## src/rtl/calc_core.sv

```systemverilog
// calc_core: 4-bit operand/operator/operand/equals calculator behind an SPI slave.
// Ports:
//   clk        - system clock (>= 8x sclk)
//   rst        - asynchronous active-high reset
//   write_vld  - write strobe from the SPI slave (sclk domain)
//   addr       - register address (0x01 digit, 0x02 operator)
//   data_w     - write data
//   data_r     - result register read back by the SPI slave
//   result_vld - high while a valid result is held
//   busy       - high while a multiply is in progress
//   err        - sticky sequence/format error flag
module calc_core (
   input  logic       clk,
   input  logic       rst,
   input  logic       write_vld,
   input  logic [6:0] addr,
   input  logic [7:0] data_w,
   output logic [7:0] data_r,
   output logic       result_vld,
   output logic       busy,
   output logic       err
);

   localparam int unsigned ADDR_W = 7;
   localparam int unsigned DATA_W = 8;
   localparam int unsigned NIB_W  = 4;
   localparam int unsigned CNT_W  = 2;

   localparam logic [ADDR_W-1:0] ADDR_DIGIT = 7'h01;
   localparam logic [ADDR_W-1:0] ADDR_OPER  = 7'h02;
   localparam logic [DATA_W-1:0] CODE_ADD   = 8'h2B;
   localparam logic [DATA_W-1:0] CODE_SUB   = 8'h2D;
   localparam logic [DATA_W-1:0] CODE_MUL   = 8'h2A;
   localparam logic [DATA_W-1:0] CODE_EQ    = 8'h3D;
   localparam logic [DATA_W-1:0] CODE_CLR   = 8'h43;
   localparam logic [DATA_W-1:0] RES_ERR    = 8'hEE;

   typedef enum logic [2:0] {S_A, S_OP, S_B, S_EQ, S_MUL, S_DONE, S_ERR} state_t;
   typedef enum logic [1:0] {OP_ADD, OP_SUB, OP_MUL} op_t;

   // Strobe synchroniser and rising-edge detector
   logic              r_sync1, r_sync2, r_sync3;
   logic              r_wr_pulse;
   logic [ADDR_W-1:0] r_addr;
   logic [DATA_W-1:0] r_data;
   logic              w_rise;

   // Calculator state
   state_t            r_state;
   op_t               r_op;
   logic [NIB_W-1:0]  r_a, r_b;
   logic [DATA_W-1:0] r_acc, r_mcand;
   logic [NIB_W-1:0]  r_mplr;
   logic [CNT_W-1:0]  r_cnt;
   logic [DATA_W-1:0] r_data_r;
   logic              r_result_vld, r_busy, r_err;

   // Write classification
   logic              w_is_digit, w_is_oper, w_is_arith;
   logic              w_clr, w_live, w_dig_ok, w_opr_ok, w_eq_ok, w_error;
   op_t               w_op_sel;
   logic [DATA_W-1:0] w_sum, w_diff, w_acc_nxt;

   assign w_rise = r_sync2 & ~r_sync3;

   // Flops reset to 1 so a strobe held high across reset release is not seen as an edge
   always_ff @(posedge clk or posedge rst) begin
      if (rst) begin
         r_sync1    <= 1'b1;
         r_sync2    <= 1'b1;
         r_sync3    <= 1'b1;
         r_wr_pulse <= 1'b0;
         r_addr     <= '0;
         r_data     <= '0;
      end else begin
         r_sync1    <= write_vld;
         r_sync2    <= r_sync1;
         r_sync3    <= r_sync2;
         r_wr_pulse <= w_rise;
         if (w_rise) begin
            r_addr <= addr;
            r_data <= data_w;
         end
      end
   end

   assign w_is_digit = (r_addr == ADDR_DIGIT);
   assign w_is_oper  = (r_addr == ADDR_OPER);
   assign w_is_arith = (r_data == CODE_ADD) || (r_data == CODE_SUB) || (r_data == CODE_MUL);

   always_comb begin
      w_op_sel = OP_ADD;
      case (r_data)
         CODE_SUB: w_op_sel = OP_SUB;
         CODE_MUL: w_op_sel = OP_MUL;
         default:  w_op_sel = OP_ADD;
      endcase
   end

   // S_MUL swallows everything, S_ERR only honours clear
   assign w_clr    = r_wr_pulse & w_is_oper & (r_data == CODE_CLR) & (r_state != S_MUL);
   assign w_live   = r_wr_pulse & (w_is_digit | w_is_oper) & (r_state != S_MUL) & (r_state != S_ERR);
   assign w_dig_ok = w_live & w_is_digit & (r_data[DATA_W-1:NIB_W] == '0);
   assign w_opr_ok = w_live & w_is_oper & (r_state == S_OP) & w_is_arith;
   assign w_eq_ok  = w_live & w_is_oper & (r_state == S_EQ) & (r_data == CODE_EQ);
   assign w_error  = w_live & ~w_clr & ~w_dig_ok & ~w_opr_ok & ~w_eq_ok;

   assign w_sum     = DATA_W'({4'b0, r_a}) + DATA_W'({4'b0, r_b});
   assign w_diff    = DATA_W'({4'b0, r_a}) - DATA_W'({4'b0, r_b});
   assign w_acc_nxt = r_acc + (r_mplr[0] ? r_mcand : '0);

   // Sequencer: data_r only moves on result, error or clear
   always_ff @(posedge clk or posedge rst) begin
      if (rst) begin
         r_state      <= S_A;
         r_op         <= OP_ADD;
         r_a          <= '0;
         r_b          <= '0;
         r_acc        <= '0;
         r_mcand      <= '0;
         r_mplr       <= '0;
         r_cnt        <= '0;
         r_data_r     <= '0;
         r_result_vld <= 1'b0;
         r_busy       <= 1'b0;
         r_err        <= 1'b0;
      end else if (r_state == S_MUL) begin
         r_acc   <= w_acc_nxt;
         r_mcand <= r_mcand << 1;
         r_mplr  <= r_mplr >> 1;
         r_cnt   <= r_cnt + CNT_W'(1);
         if (r_cnt == CNT_W'(3)) begin
            r_data_r     <= w_acc_nxt;
            r_result_vld <= 1'b1;
            r_busy       <= 1'b0;
            r_state      <= S_DONE;
         end
      end else if (w_clr) begin
         r_a          <= '0;
         r_b          <= '0;
         r_op         <= OP_ADD;
         r_data_r     <= '0;
         r_err        <= 1'b0;
         r_result_vld <= 1'b0;
         r_state      <= S_A;
      end else if (w_error) begin
         r_err        <= 1'b1;
         r_data_r     <= RES_ERR;
         r_result_vld <= 1'b0;
         r_state      <= S_ERR;
      end else if (w_dig_ok) begin
         if ((r_state == S_B) || (r_state == S_EQ)) begin
            r_b     <= r_data[NIB_W-1:0];
            r_state <= S_EQ;
         end else begin
            r_a          <= r_data[NIB_W-1:0];
            r_result_vld <= 1'b0;
            r_state      <= S_OP;
         end
      end else if (w_opr_ok) begin
         r_op    <= w_op_sel;
         r_state <= S_B;
      end else if (w_eq_ok) begin
         case (r_op)
            OP_ADD: begin
               r_data_r     <= w_sum;
               r_result_vld <= 1'b1;
               r_state      <= S_DONE;
            end
            OP_SUB: begin
               r_data_r     <= w_diff;
               r_result_vld <= 1'b1;
               r_state      <= S_DONE;
            end
            default: begin
               r_acc   <= '0;
               r_mcand <= DATA_W'({4'b0, r_a});
               r_mplr  <= r_b;
               r_cnt   <= '0;
               r_busy  <= 1'b1;
               r_state <= S_MUL;
            end
         endcase
      end
   end

   assign data_r     = r_data_r;
   assign result_vld = r_result_vld;
   assign busy       = r_busy;
   assign err        = r_err;

endmodule

```

## config.mk

```make
export PLATFORM = ihp-sg13g2
export DESIGN_NAME = calc_core
export DESIGN_NICKNAME = d
export VERILOG_FILES = /design/src/rtl/calc_core.sv
export SDC_FILE = /design/constraint.sdc
export NUM_CORES = 1
export LEC_CHECK = 0
export CORE_UTILIZATION = 35
export CTS_CLUSTER_SIZE = 7
export DETAILED_ROUTE_END_ITERATION = 16
export DONT_BUFFER_PORTS = 1
export GPL_TIMING_DRIVEN = 0
export PLACE_DENSITY = 0.58
export SLEW_MARGIN = 20
export SYNTH_ARGS = -nofsm -noshare
export SYNTH_HDL_FRONTEND = slang
export SYNTH_SLANG_ARGS = --single-unit
export TNS_END_PERCENT = 5
```

## constraint.sdc

```tcl
create_clock -name clk -period 2.9 [get_ports clk]
set_input_delay 0.145 -clock clk [delete_from_list [all_inputs] [get_ports clk]]
set_output_delay 0.145 -clock clk [all_outputs]
set_load 0.005 [all_outputs]
```

==> impl_metrics.json, run 1 <==
{
  "grt_first_pass_wirelength_mm": 20.8,
  "max_slew_margin_pct": 80.6,
  "path_max_fanout": 8,
  "antenna_found_initial": 0,
  "cp_cell_sequence": "nand2b_1 -> nor2_1 -> buf_1 -> buf_1 -> a21oi_2 -> buf_2 -> buf_1 -> a221oi_1",
  "cp.arrival_ns": 1.93,
  "fmax_mhz": 572,
  "clock-root-buffer": "buf_4",
  "yosysMostFrequentCell": "dfrbpq_1",
  "rows": 36,
  "dr.first_iter.drc_count": 162,
  "io_buffers": 0,
  "postSynthCellCount": 423,
  "fin_total_pwr_uw": 3050,
  "synthFlopType": "dfrbpq_1",
  "fin_crit_sh_pct": 60.3,
  "ios": 29,
  "area_growth_pct": 13.2,
  "synth_area_um2": 6730,
  "p_per_area_nw_per_um2": 401,
  "drv_fanout": 1,
  "setup.worst_path.class": "register to register",
  "end_kind": "register",
  "finalClockSkew_ns": 0.00383,
  "ir_worst_vdd_mv": 6.83,
  "tap_cells": 0,
  "critPathLaunchType": "register",
  "clock_path_buffers": 2,
  "cts.clk_slew.worst_paths_ns": 0.03,
  "nets": 497,
  "slowest_delay_ns": 0.23,
  "core-area_um2": 18800,
  "clock_latency_ns": 0.33,
  "crit_required_ns": 3.09,
  "outcome": "finished with violations",
  "grt_pass1_vias": 3250,
  "violations": "max-fanout violations",
  "grt_max_degree": 17,
  "period_needed_ns": 1.75,
  "dieArea_um2": 30200,
  "setup_tns_ns": 0,
  "grt-ovfl-total": 0,
  "synth_top_cell_by_area": "dfrbpq_1",
  "initial_utilization_pct": 35.8,
  "grt_usage_pct": 6.02,
  "cts_made_buffers": 17,
  "syn_nets": 441,
  "diodes": 0,
  "drive_above_1_share_pct": 6.10,
  "die_h_um": 174,
  "clock_sinks": 65,
  "cts.repair.resized": 0,
  "ant_nets": 0,
  "setup_viol": 0,
  "leakage_uw": 0.739,
  "synth_cell_types": 32,
  "dp_hpwl_mm": 9.67,
  "drv_cap": 0,
  "avgSynthCellArea_um2": 15.9,
  "synth-warning-count": 1,
  "yosysTopAreaCellShare_pct": 47.3,
  "crit_top_cell": "buf_1",
  "vias_per_cell": 6.50,
  "ys_top_cells_by_count": "65 x dfrbpq_1, 45 x nand2_1, 35 x o21ai_1, 32 x nor2_1",
  "hold_violations": 0,
  "htree_levels": 4,
  "wl_mm": 12.7,
  "tightestPinTransition_ns": 0.487,
  "synthTopCellsByArea": "dfrbpq_1 47%, mux2_1 7.0%, nand2_1 4.9%, o21ai_1 4.7%, a21oi_1 3.5%",
  "hp-class": "input port to asynchronous set/reset pin",
  "slowest_stage": "nor2_1",
  "rsz0062_at_grt": "false",
  "seq_area_frac_synth_pct": 47.3,
  "drt_pass1_iterations": 4,
  "routedWlPerCell_um": 25.9,
  "postCtsSetupBuffers": 0,
  "die_x_um": 174,
  "slew_viol_final": 0,
  "vias": 3200,
  "gp_congestion": 0.482,
  "synth-seq-cells": 65,
  "cts_tree": "built",
  "drc": 0
}
==> area by class of cell <==
class / instances / area [µm²]
clock buffer: 17 / 392
clock inverter: 15 / 81.6
sequential: 65 / 3180
buffer: 27 / 220
fill: 1177 / 11200
inverter: 26 / 142
timing repair buffer: 37 / 414
multi-input combinational: 305 / 3180
==> what timing repair did <==
action                                  CTS  global route
endpoints found under the setup margin    0             0
hold buffers                             16             0
endpoints found under the hold margin    16             0
==> power breakdown <==
| group | switching [µW] | internal [µW] |
|---|---|---|
| clock network | 273 | 430 |
| registers | 119 | 1530 |
| logic | 391 | 309 |
| total | 783 | 2270 |
==> kinds of logic (layout without fill, tap and decap cells) <==
| logic type | Yosys count | after routing | share of synthesized area [%] |
|---|---|---|---|
| and+or+nand+nor | 169 | 169 | 22.2 |
| AOI/OAI and AO/OA | 95 | 95 | 14.7 |
| DFF | 65 | 65 | 47.3 |
| buffers and inverters | 53 | 122 | 5.37 |
| muxes | 27 | 27 | 7.31 |
| xor gates and xnor gates | 14 | 14 | 3.02 |
==> cells in the final DEF, fill, tap and decap left out, drive strengths merged <==
master	instances
mux2	27
or3	2
nand2	46
nand3	20
nand2b	21
a22oi	11
dlygate4sd3	16
buf	65
inv	41
nor3	3
a221oi	10
and3	3
or2	8
or4	1
o21ai	35
nand4	5
dfrbpq	65
a21oi	31
xor2	7
and4	4
nor2b	9
nor2	32
nor4	5
xnor2	7
and2	3
a21o	8
nand3b	7
==> state kept, by name, indices dropped and copies added, names as in the netlist <==
register,count
data_r,8
r_acc,8
r_data,8
r_mcand,8
r_addr,7
r_a,4
r_b,4
r_mplr,4
r_state,3
r_cnt,2
r_op,2
busy,1
err,1
r_sync1,1
r_sync2,1
r_sync3,1
r_wr_pulse,1
result_vld,1
==> worst max-delay path, delay by kind of cell (launching register included) <==
family | cells | cell delay [ns]
buffers and inverters | 4 | 0.69
AO/OA/AOI/OAI | 2 | 0.29
flip-flops | 1 | 0.22
AND/OR/NAND/NOR | 2 | 0.40
==> path summary, 6_finish.rpt <==
path                                   startpoint                endpoint  slack, ns  cells after the start
setup / recovery           r_state[2]$_DFFE_PP0P_  r_mcand[2]$_DFFE_PP0P_       1.15                      8
hold / removal                                rst     r_op[1]$_DFFE_PP0P_       0.11                      2
setup reg to reg           r_state[2]$_DFFE_PP0P_  r_mcand[2]$_DFFE_PP0P_       1.15                      8
hold reg to reg                 r_sync1$_DFF_PP1_       r_sync2$_DFF_PP1_       0.19                      0
max in group asynchronous                     rst   r_addr[5]$_DFFE_PP0P_       2.07                      5
min in group clk                r_sync1$_DFF_PP1_       r_sync2$_DFF_PP1_       0.19                      0
==> layer usage <==
metal,wire length [µm],vias up,track usage [%]
Metal1,-,1645,-
Metal2,6460,1464,15.2
Metal3,5570,91,9.47
Metal4,700,0,0.119
Metal5,0,-,0
==> stage by stage <==
stage	hold slack, ns	setup slack [ns]	instance area, µm²	std cells	util [%]
3_5_place_dp	0.184	1.13	6880	444	36.6
3_3_place_gp	0.185	0.987	6730	423	35.8
6_report	0.108	1.15	7620	492	40.5
5_1_grt	0.102	0.900	7620	492	40.5
2_1_floorplan	0.184	1.41	6730	423	-
4_1_cts	0.100	1.12	7620	492	40.5
(Power assumes the default switching activity.)
==> run 2: changes to the inputs <==
--- a/config.mk
+++ b/config.mk
@@ -10,7 +10,7 @@
 export DETAILED_ROUTE_END_ITERATION = 16
 export DONT_BUFFER_PORTS = 1
 export GPL_TIMING_DRIVEN = 0
-export PLACE_DENSITY = 0.58
+export PLACE_DENSITY = 0.6
 export SLEW_MARGIN = 20
 export SYNTH_ARGS = -nofsm -noshare
 export SYNTH_HDL_FRONTEND = slang
==> constraint.sdc (replaced) <==
create_clock -name clk -period 1.49 [get_ports clk]
set_input_delay 0.0745 -clock clk [delete_from_list [all_inputs] [get_ports clk]]
set_output_delay 0.0745 -clock clk [all_outputs]
set_load 0.005 [all_outputs]
==> impl_metrics.json, run 2 (synthesis results as in run 1) <==
{
  "drt_pass1_iterations": 4,
  "max_slew_margin_pct": 83.6,
  "routedWlPerCell_um": 26.1,
  "grt-ovfl-total": 0,
  "end_kind": "register",
  "pwr-share-seq_pct": 52.9,
  "grt.busiest_layer": "Metal2",
  "hp-class": "input port to asynchronous set/reset pin",
  "p_clk_share_pct": 22.8,
  "fin_ws_ns": -0.0729,
  "final-seq-area_um2": 3190,
  "setup.worst_path.class": "register to register",
  "cp_cell_sequence": "or4_1 -> buf_1 -> or2_1 -> a221oi_1 -> nand3_1 -> a21o_1 -> buf_8 -> a21oi_2 -> a22oi_1",
  "initial_utilization_pct": 35.8,
  "multi_input_area_um2": 3230,
  "drv_fanout": 1,
  "fin_crit_sh_pct": 105,
  "grt_max_degree": 17,
  "leakage_uw": 0.727,
  "final_area_um2": 7930,
  "fin_cells": 506,
  "ios": 29,
  "clock_latency_ns": 0.34,
  "post-place-cells": 444,
  "io_buffers": 0,
  "core-area_um2": 18800,
  "fmax_mhz": 640,
  "use_metal2_pct": 15.8,
  "grt_pass1_vias": 3150,
  "gp_congestion": 0.488,
  "p_per_area_nw_per_um2": 766,
  "vias": 3215,
  "period_needed_ns": 1.56,
  "ir_worst_vdd_mv": 11.6,
  "switching_share_pct": 25.9,
  "vias_per_cell": 6.35,
  "clock_path_buffers": 2,
  "cp_top_family": "simple AND/OR/NAND/NOR gates",
  "drive_above_1_share_pct": 9.68,
  "finalClockSkew_ns": 0.00446,
  "tightestPinTransition_ns": 0.412,
  "use_metal4_pct": 0,
  "rsz0062_at_grt": "true",
  "dp_slack_ns": -0.289,
  "cp.arrival_ns": 1.77,
  "crit_required_ns": 1.70,
  "clock_sinks": 65,
  "place_area_um2": 6880,
  "nets": 511,
  "clock-root-buffer": "buf_4",
  "ant_nets": 0,
  "cts_tree": "built",
  "diodes": 0,
  "slowest_delay_ns": 0.25,
  "cts_made_buffers": 17,
  "htree_levels": 4,
  "slowest_stage": "nand3_1",
  "dr.first_iter.drc_count": 159,
  "setup_tns_ns": -0.474,
  "dp_hpwl_mm": 9.64,
  "slew_viol_final": 0,
  "critPathLaunchType": "register",
  "drv_cap": 0,
  "grt_usage_pct": 6.07,
  "path_max_fanout": 4,
  "area_growth_pct": 17.8,
  "wl_mm": 13.2,
  "mostFrequentLayoutCells": "63 x dfrbpq_1, 46 x buf_1, 45 x nand2_1, 41 x inv_1, 35 x o21ai_1",
  "hold_violations": 0,
  "dieArea_um2": 30200,
  "outcome": "finished with violations",
  "use_metal3_pct": 9.20,
  "mostFrequentLayoutCell": "dfrbpq_1",
  "tap_cells": 0,
  "share_comb_of_total_power_pct": 24.3,
  "die_h_um": 174,
  "setup_viol": 10,
  "power_switching_uw": 1570,
  "n_fill_cell": 1146,
  "die_x_um": 174,
  "cellInternalPower_uw": 4500,
  "cts.clk_slew.worst_paths_ns": 0.03,
  "violations": "max-fanout violations, negative setup slack",
  "antenna_found_initial": 0,
  "path_buf_inv": 2,
  "rows": 36,
  "grt_first_pass_wirelength_mm": 20.9,
  "drc": 0
}
[run 2: cell count changes in the layout (fill, tap and decap cells not counted), moves of 2 or more]
cell and delta:
buf_8 +4, buf_1 +3, buf_2 +3, nor4_1 -3
nor4_2 +3, buf_16 +2, buf_4 +2, dfrbpq_1 -2
dfrbpq_2 +2
[run 2: worst reg2reg max path, stage by stage, from the launching register on]
cell and delay [ns]:
dfrbpq_1 0.18, or4_1 0.23, buf_1 0.09, or2_1 0.11, a221oi_1 0.13, nand3_1 0.25, a21o_1 0.19, buf_8 0.09
a21oi_2 0.11, a22oi_1 0.08
[run 2: worst paths after layout]
kind | endpoint | from | cells after the start | slack [ns]
worst max-delay path | data_r[7]$_DFFE_PP0P_ | r_addr[2]$_DFFE_PP0P_ | 9 | -0.07
worst min register to register | r_sync2$_DFF_PP1_ | r_sync1$_DFF_PP1_ | 0 | 0.20
max in group asynchronous | r_addr[6]$_DFFE_PP0P_ | rst | 5 | 0.66
worst max register to register | data_r[7]$_DFFE_PP0P_ | r_addr[2]$_DFFE_PP0P_ | 9 | -0.07
min in group clk | r_sync1$_DFF_PP1_ | write_vld | 2 | 0.15
worst min-delay path | r_mcand[7]$_DFFE_PP0P_ | rst | 2 | 0.05
[run 2: power groups by stage]
| stage | logic, µW | registers, µW | clock network [µW] |
|---|---|---|---|
| 2_1_floorplan | 1040 | 3160 | 0 |
| 3_3_place_gp | 1260 | 3240 | 0 |
| 3_5_place_dp | 1310 | 3240 | 0 |
| 4_1_cts | 1370 | 3220 | 1400 |
| 5_1_grt | 1620 | 3260 | 1490 |
| 6_report | 1470 | 3210 | 1390 |
[run 2: area by class of cell]
| class | instances | share of cell area (%) |
|---|---|---|
| clock inverter | 15 | 1.03 |
| clock buffer | 17 | 4.94 |
| buffer | 27 | 3.43 |
| sequential | 65 | 40.2 |
| inverter | 26 | 1.79 |
| multi-input combinational | 305 | 40.7 |
| timing repair buffer | 51 | 7.87 |
[run 2: through the flow]
step	power (µW)	hold WS [ns]	utilization, %
after global routing	6380	0.0551	42.1
after CTS	6000	0.0539	41.2
after floorplan	4200	0.125	-
final	6070	0.0542	42.1
after global placement	4500	0.131	35.8
after detailed placement	4550	0.128	36.6
[run 2: per-layer routing]
metal | routed length, µm | part of all wire (%)
Metal3 | 5670 | 43
Metal2 | 7120 | 54
Metal5 | 0 | 0
Metal4 | 408 | 3.1
[run 2: what timing repair did]
| action | in CTS | in global routing |
|---|---|---|
| pin swaps | 9 | 8 |
| setup buffers | 5 | 9 |
| resized for setup | 17 | 12 |
| endpoints found under the hold margin | 16 | 0 |
| hold buffers | 16 | 0 |
| setup endpoints to repair | 32 | 35 |
| gates cloned | 0 | 0 |
==> run 3: changes to the inputs <==
--- a/config.mk
+++ b/config.mk
@@ -5,13 +5,13 @@
 export SDC_FILE = /design/constraint.sdc
 export NUM_CORES = 1
 export LEC_CHECK = 0
+export CORE_ASPECT_RATIO = 0.6
 export CORE_UTILIZATION = 35
 export CTS_CLUSTER_SIZE = 7
 export DETAILED_ROUTE_END_ITERATION = 16
 export DONT_BUFFER_PORTS = 1
 export GPL_TIMING_DRIVEN = 0
 export PLACE_DENSITY = 0.6
-export SLEW_MARGIN = 20
 export SYNTH_ARGS = -nofsm -noshare
 export SYNTH_HDL_FRONTEND = slang
 export SYNTH_SLANG_ARGS = --single-unit
==> impl_metrics.json, run 3 (synthesis results as in run 1) <==
{
  "core-area_um2": 18900,
  "fmax_mhz": 620,
  "die_x_um": 214,
  "end_kind": "register",
  "path_max_fanout": 3,
  "slew_viol_final": 0,
  "finalClockSkew_ns": 0.00585,
  "dp_hpwl_mm": 10.7,
  "share_comb_of_total_power_pct": 20.9,
  "fin_total_pwr_uw": 7000,
  "critPathLaunchType": "register",
  "fin_util_pct": 44.0,
  "hp-class": "input port to register",
  "clock-root-buffer": "buf_8",
  "die_h_um": 142,
  "holdPathStages": 2,
  "timing.rr.end": "r_state[1]$_DFFE_PP0P_",
  "clock_latency_ns": 0.29,
  "vias_per_cell": 6.38,
  "power_switching_uw": 1720,
  "worst_hold_path.endpoint": "r_sync1$_DFF_PP1_",
  "crit_required_ns": 1.67,
  "max_slew_margin_pct": 83.2,
  "period_needed_ns": 1.61,
  "pwr-share-seq_pct": 46.2,
  "p_per_area_nw_per_um2": 841,
  "ir_worst_vdd_mv": 7.31,
  "cellInternalPower_uw": 5280,
  "setup_viol": 10,
  "rsz0062_at_grt": "true",
  "drive_above_1_share_pct": 10.7,
  "mostFrequentLayoutCells": "62 x dfrbpq_1, 52 x buf_1, 45 x nand2_1, 41 x inv_1, 35 x o21ai_1",
  "drv_fanout": 1,
  "violations": "max-fanout violations, negative setup slack",
  "routedWlPerCell_um": 28.3,
  "outcome": "finished with violations",
  "grt_pass1_vias": 3460,
  "vias": 3264,
  "ant_nets": 0,
  "grt_first_pass_wirelength_mm": 22.5,
  "clock_path_buffers": 2,
  "htree_levels": 4,
  "final_area_um2": 8320,
  "clock_sinks": 65,
  "dieArea_um2": 30500,
  "drt_pass1_iterations": 4,
  "cts.clk_slew.worst_paths_ns": 0.03,
  "cp.arrival_ns": 1.79,
  "grt_usage_pct": 6.63,
  "worstReg2RegStart": "r_addr[2]$_DFFE_PP0P_",
  "dp_slack_ns": -0.259,
  "initial_utilization_pct": 35.6,
  "grt_max_degree": 17,
  "wl_mm": 14.5,
  "ios": 29,
  "antenna_found_initial": 0,
  "worst-r2r-cell-count": 13,
  "gp_congestion": 0.452,
  "grt-ovfl-total": 0,
  "diodes": 0,
  "worstSetupStartpoint": "r_addr[2]$_DFFE_PP0P_",
  "tightestPinTransition_ns": 0.422,
  "fin_ws_ns": -0.123,
  "place_area_um2": 6890,
  "cts_made_buffers": 17,
  "area_growth_pct": 23.7,
  "drc": 0,
  "r2r_setup_slack_ns": -0.12,
  "leakage_uw": 0.716,
  "wl_metal4_um": 263,
  "hold_violations": 0,
  "mostFrequentLayoutCell": "dfrbpq_1",
  "switching_share_pct": 24.5,
  "p_clk_share_pct": 33.0,
  "nets": 517,
  "dr.first_iter.drc_count": 246,
  "min_from": "write_vld",
  "tap_cells": 0,
  "fin_cells": 512,
  "cts_tree": "built",
  "metal3WireLength_mm": 7.65,
  "rows": 28,
  "drv_cap": 0,
  "io_buffers": 0,
  "setup.worst_path.class": "register to register",
  "fin_crit_sh_pct": 108,
  "post-place-cells": 445,
  "metal2Wirelength_mm": 6.57
}
==> run 3: layout make-up <==
class	instances	area (µm²)
fillers	1145	10600
inverters	26	142
clock buffers	17	749
flip-flops and latches	65	3190
clock inverters	15	81.6
repair buffers	58	651
multi-input cells	305	3250
plain buffers	26	258
==> run 3: worst max path at each step <==
| stage | to | slack (ns) | cells after the start |
|---|---|---|---|
| global placement | r_state[2]$_DFFE_PP0P_ | -0.42 | 1 |
| CTS | data_r[1]$_DFFE_PP0P_ | -0.02 | 8 |
| detailed placement | r_mcand[3]$_DFFE_PP0P_ | -0.26 | 8 |
| floorplan | busy$_DFFE_PP0P_ | 0.07 | 1 |
| finish | r_state[1]$_DFFE_PP0P_ | -0.12 | 13 |
| global route | data_r[4]$_DFFE_PP0P_ | -0.19 | 8 |
==> run 3: through the flow <==
step	setup TNS [ns]	hold WS, ns
6_report	-0.787	0.187
5_1_grt	-2.73	0.166
4_1_cts	-0.0377	0.177
3_5_place_dp	-4.18	0.131
3_3_place_gp	-27.38	0.127
2_1_floorplan	0	0.125
==> run 3: power by group through the flow <==
stage	registers (µW)	logic, µW	clock network (µW)
detailed placement	3240	1330	0
floorplan	3160	1040	0
global placement	3240	1260	0
finish	3230	1460	2310
global route	3280	1610	2420
CTS	3230	1390	2340
==> run 3: critical path: stages (launching register included) <==
cell and delay (ns):
dfrbpq_1 0.17, or4_1 0.25, nor4_2 0.18, buf_2 0.14
nand4_1 0.15, buf_1 0.11, buf_1 0.07, buf_1 0.06
buf_1 0.07, buf_1 0.06, buf_1 0.06, buf_1 0.06
buf_1 0.06, nand3b_1 0.04
==> run 3: routing by layer <==
metal / up-vias / part of all wire, % / GRT usage (%)
Metal1: 1681 / - / -
Metal2: 1523 / 45 / 13.9
Metal3: 60 / 53 / 12.7
Metal4: 0 / 1.8 / 0
Metal5: - / 0 / 0
==> run 3: timing repair <==
action | 4_1_cts | 5_1_grt
hold buffers | 16 | 0
hold endpoints to repair | 16 | 0
setup buffers | 21 | 0
endpoints found under the setup margin | 33 | 38
gates resized for setup | 18 | 17
pin swaps | 10 | 4
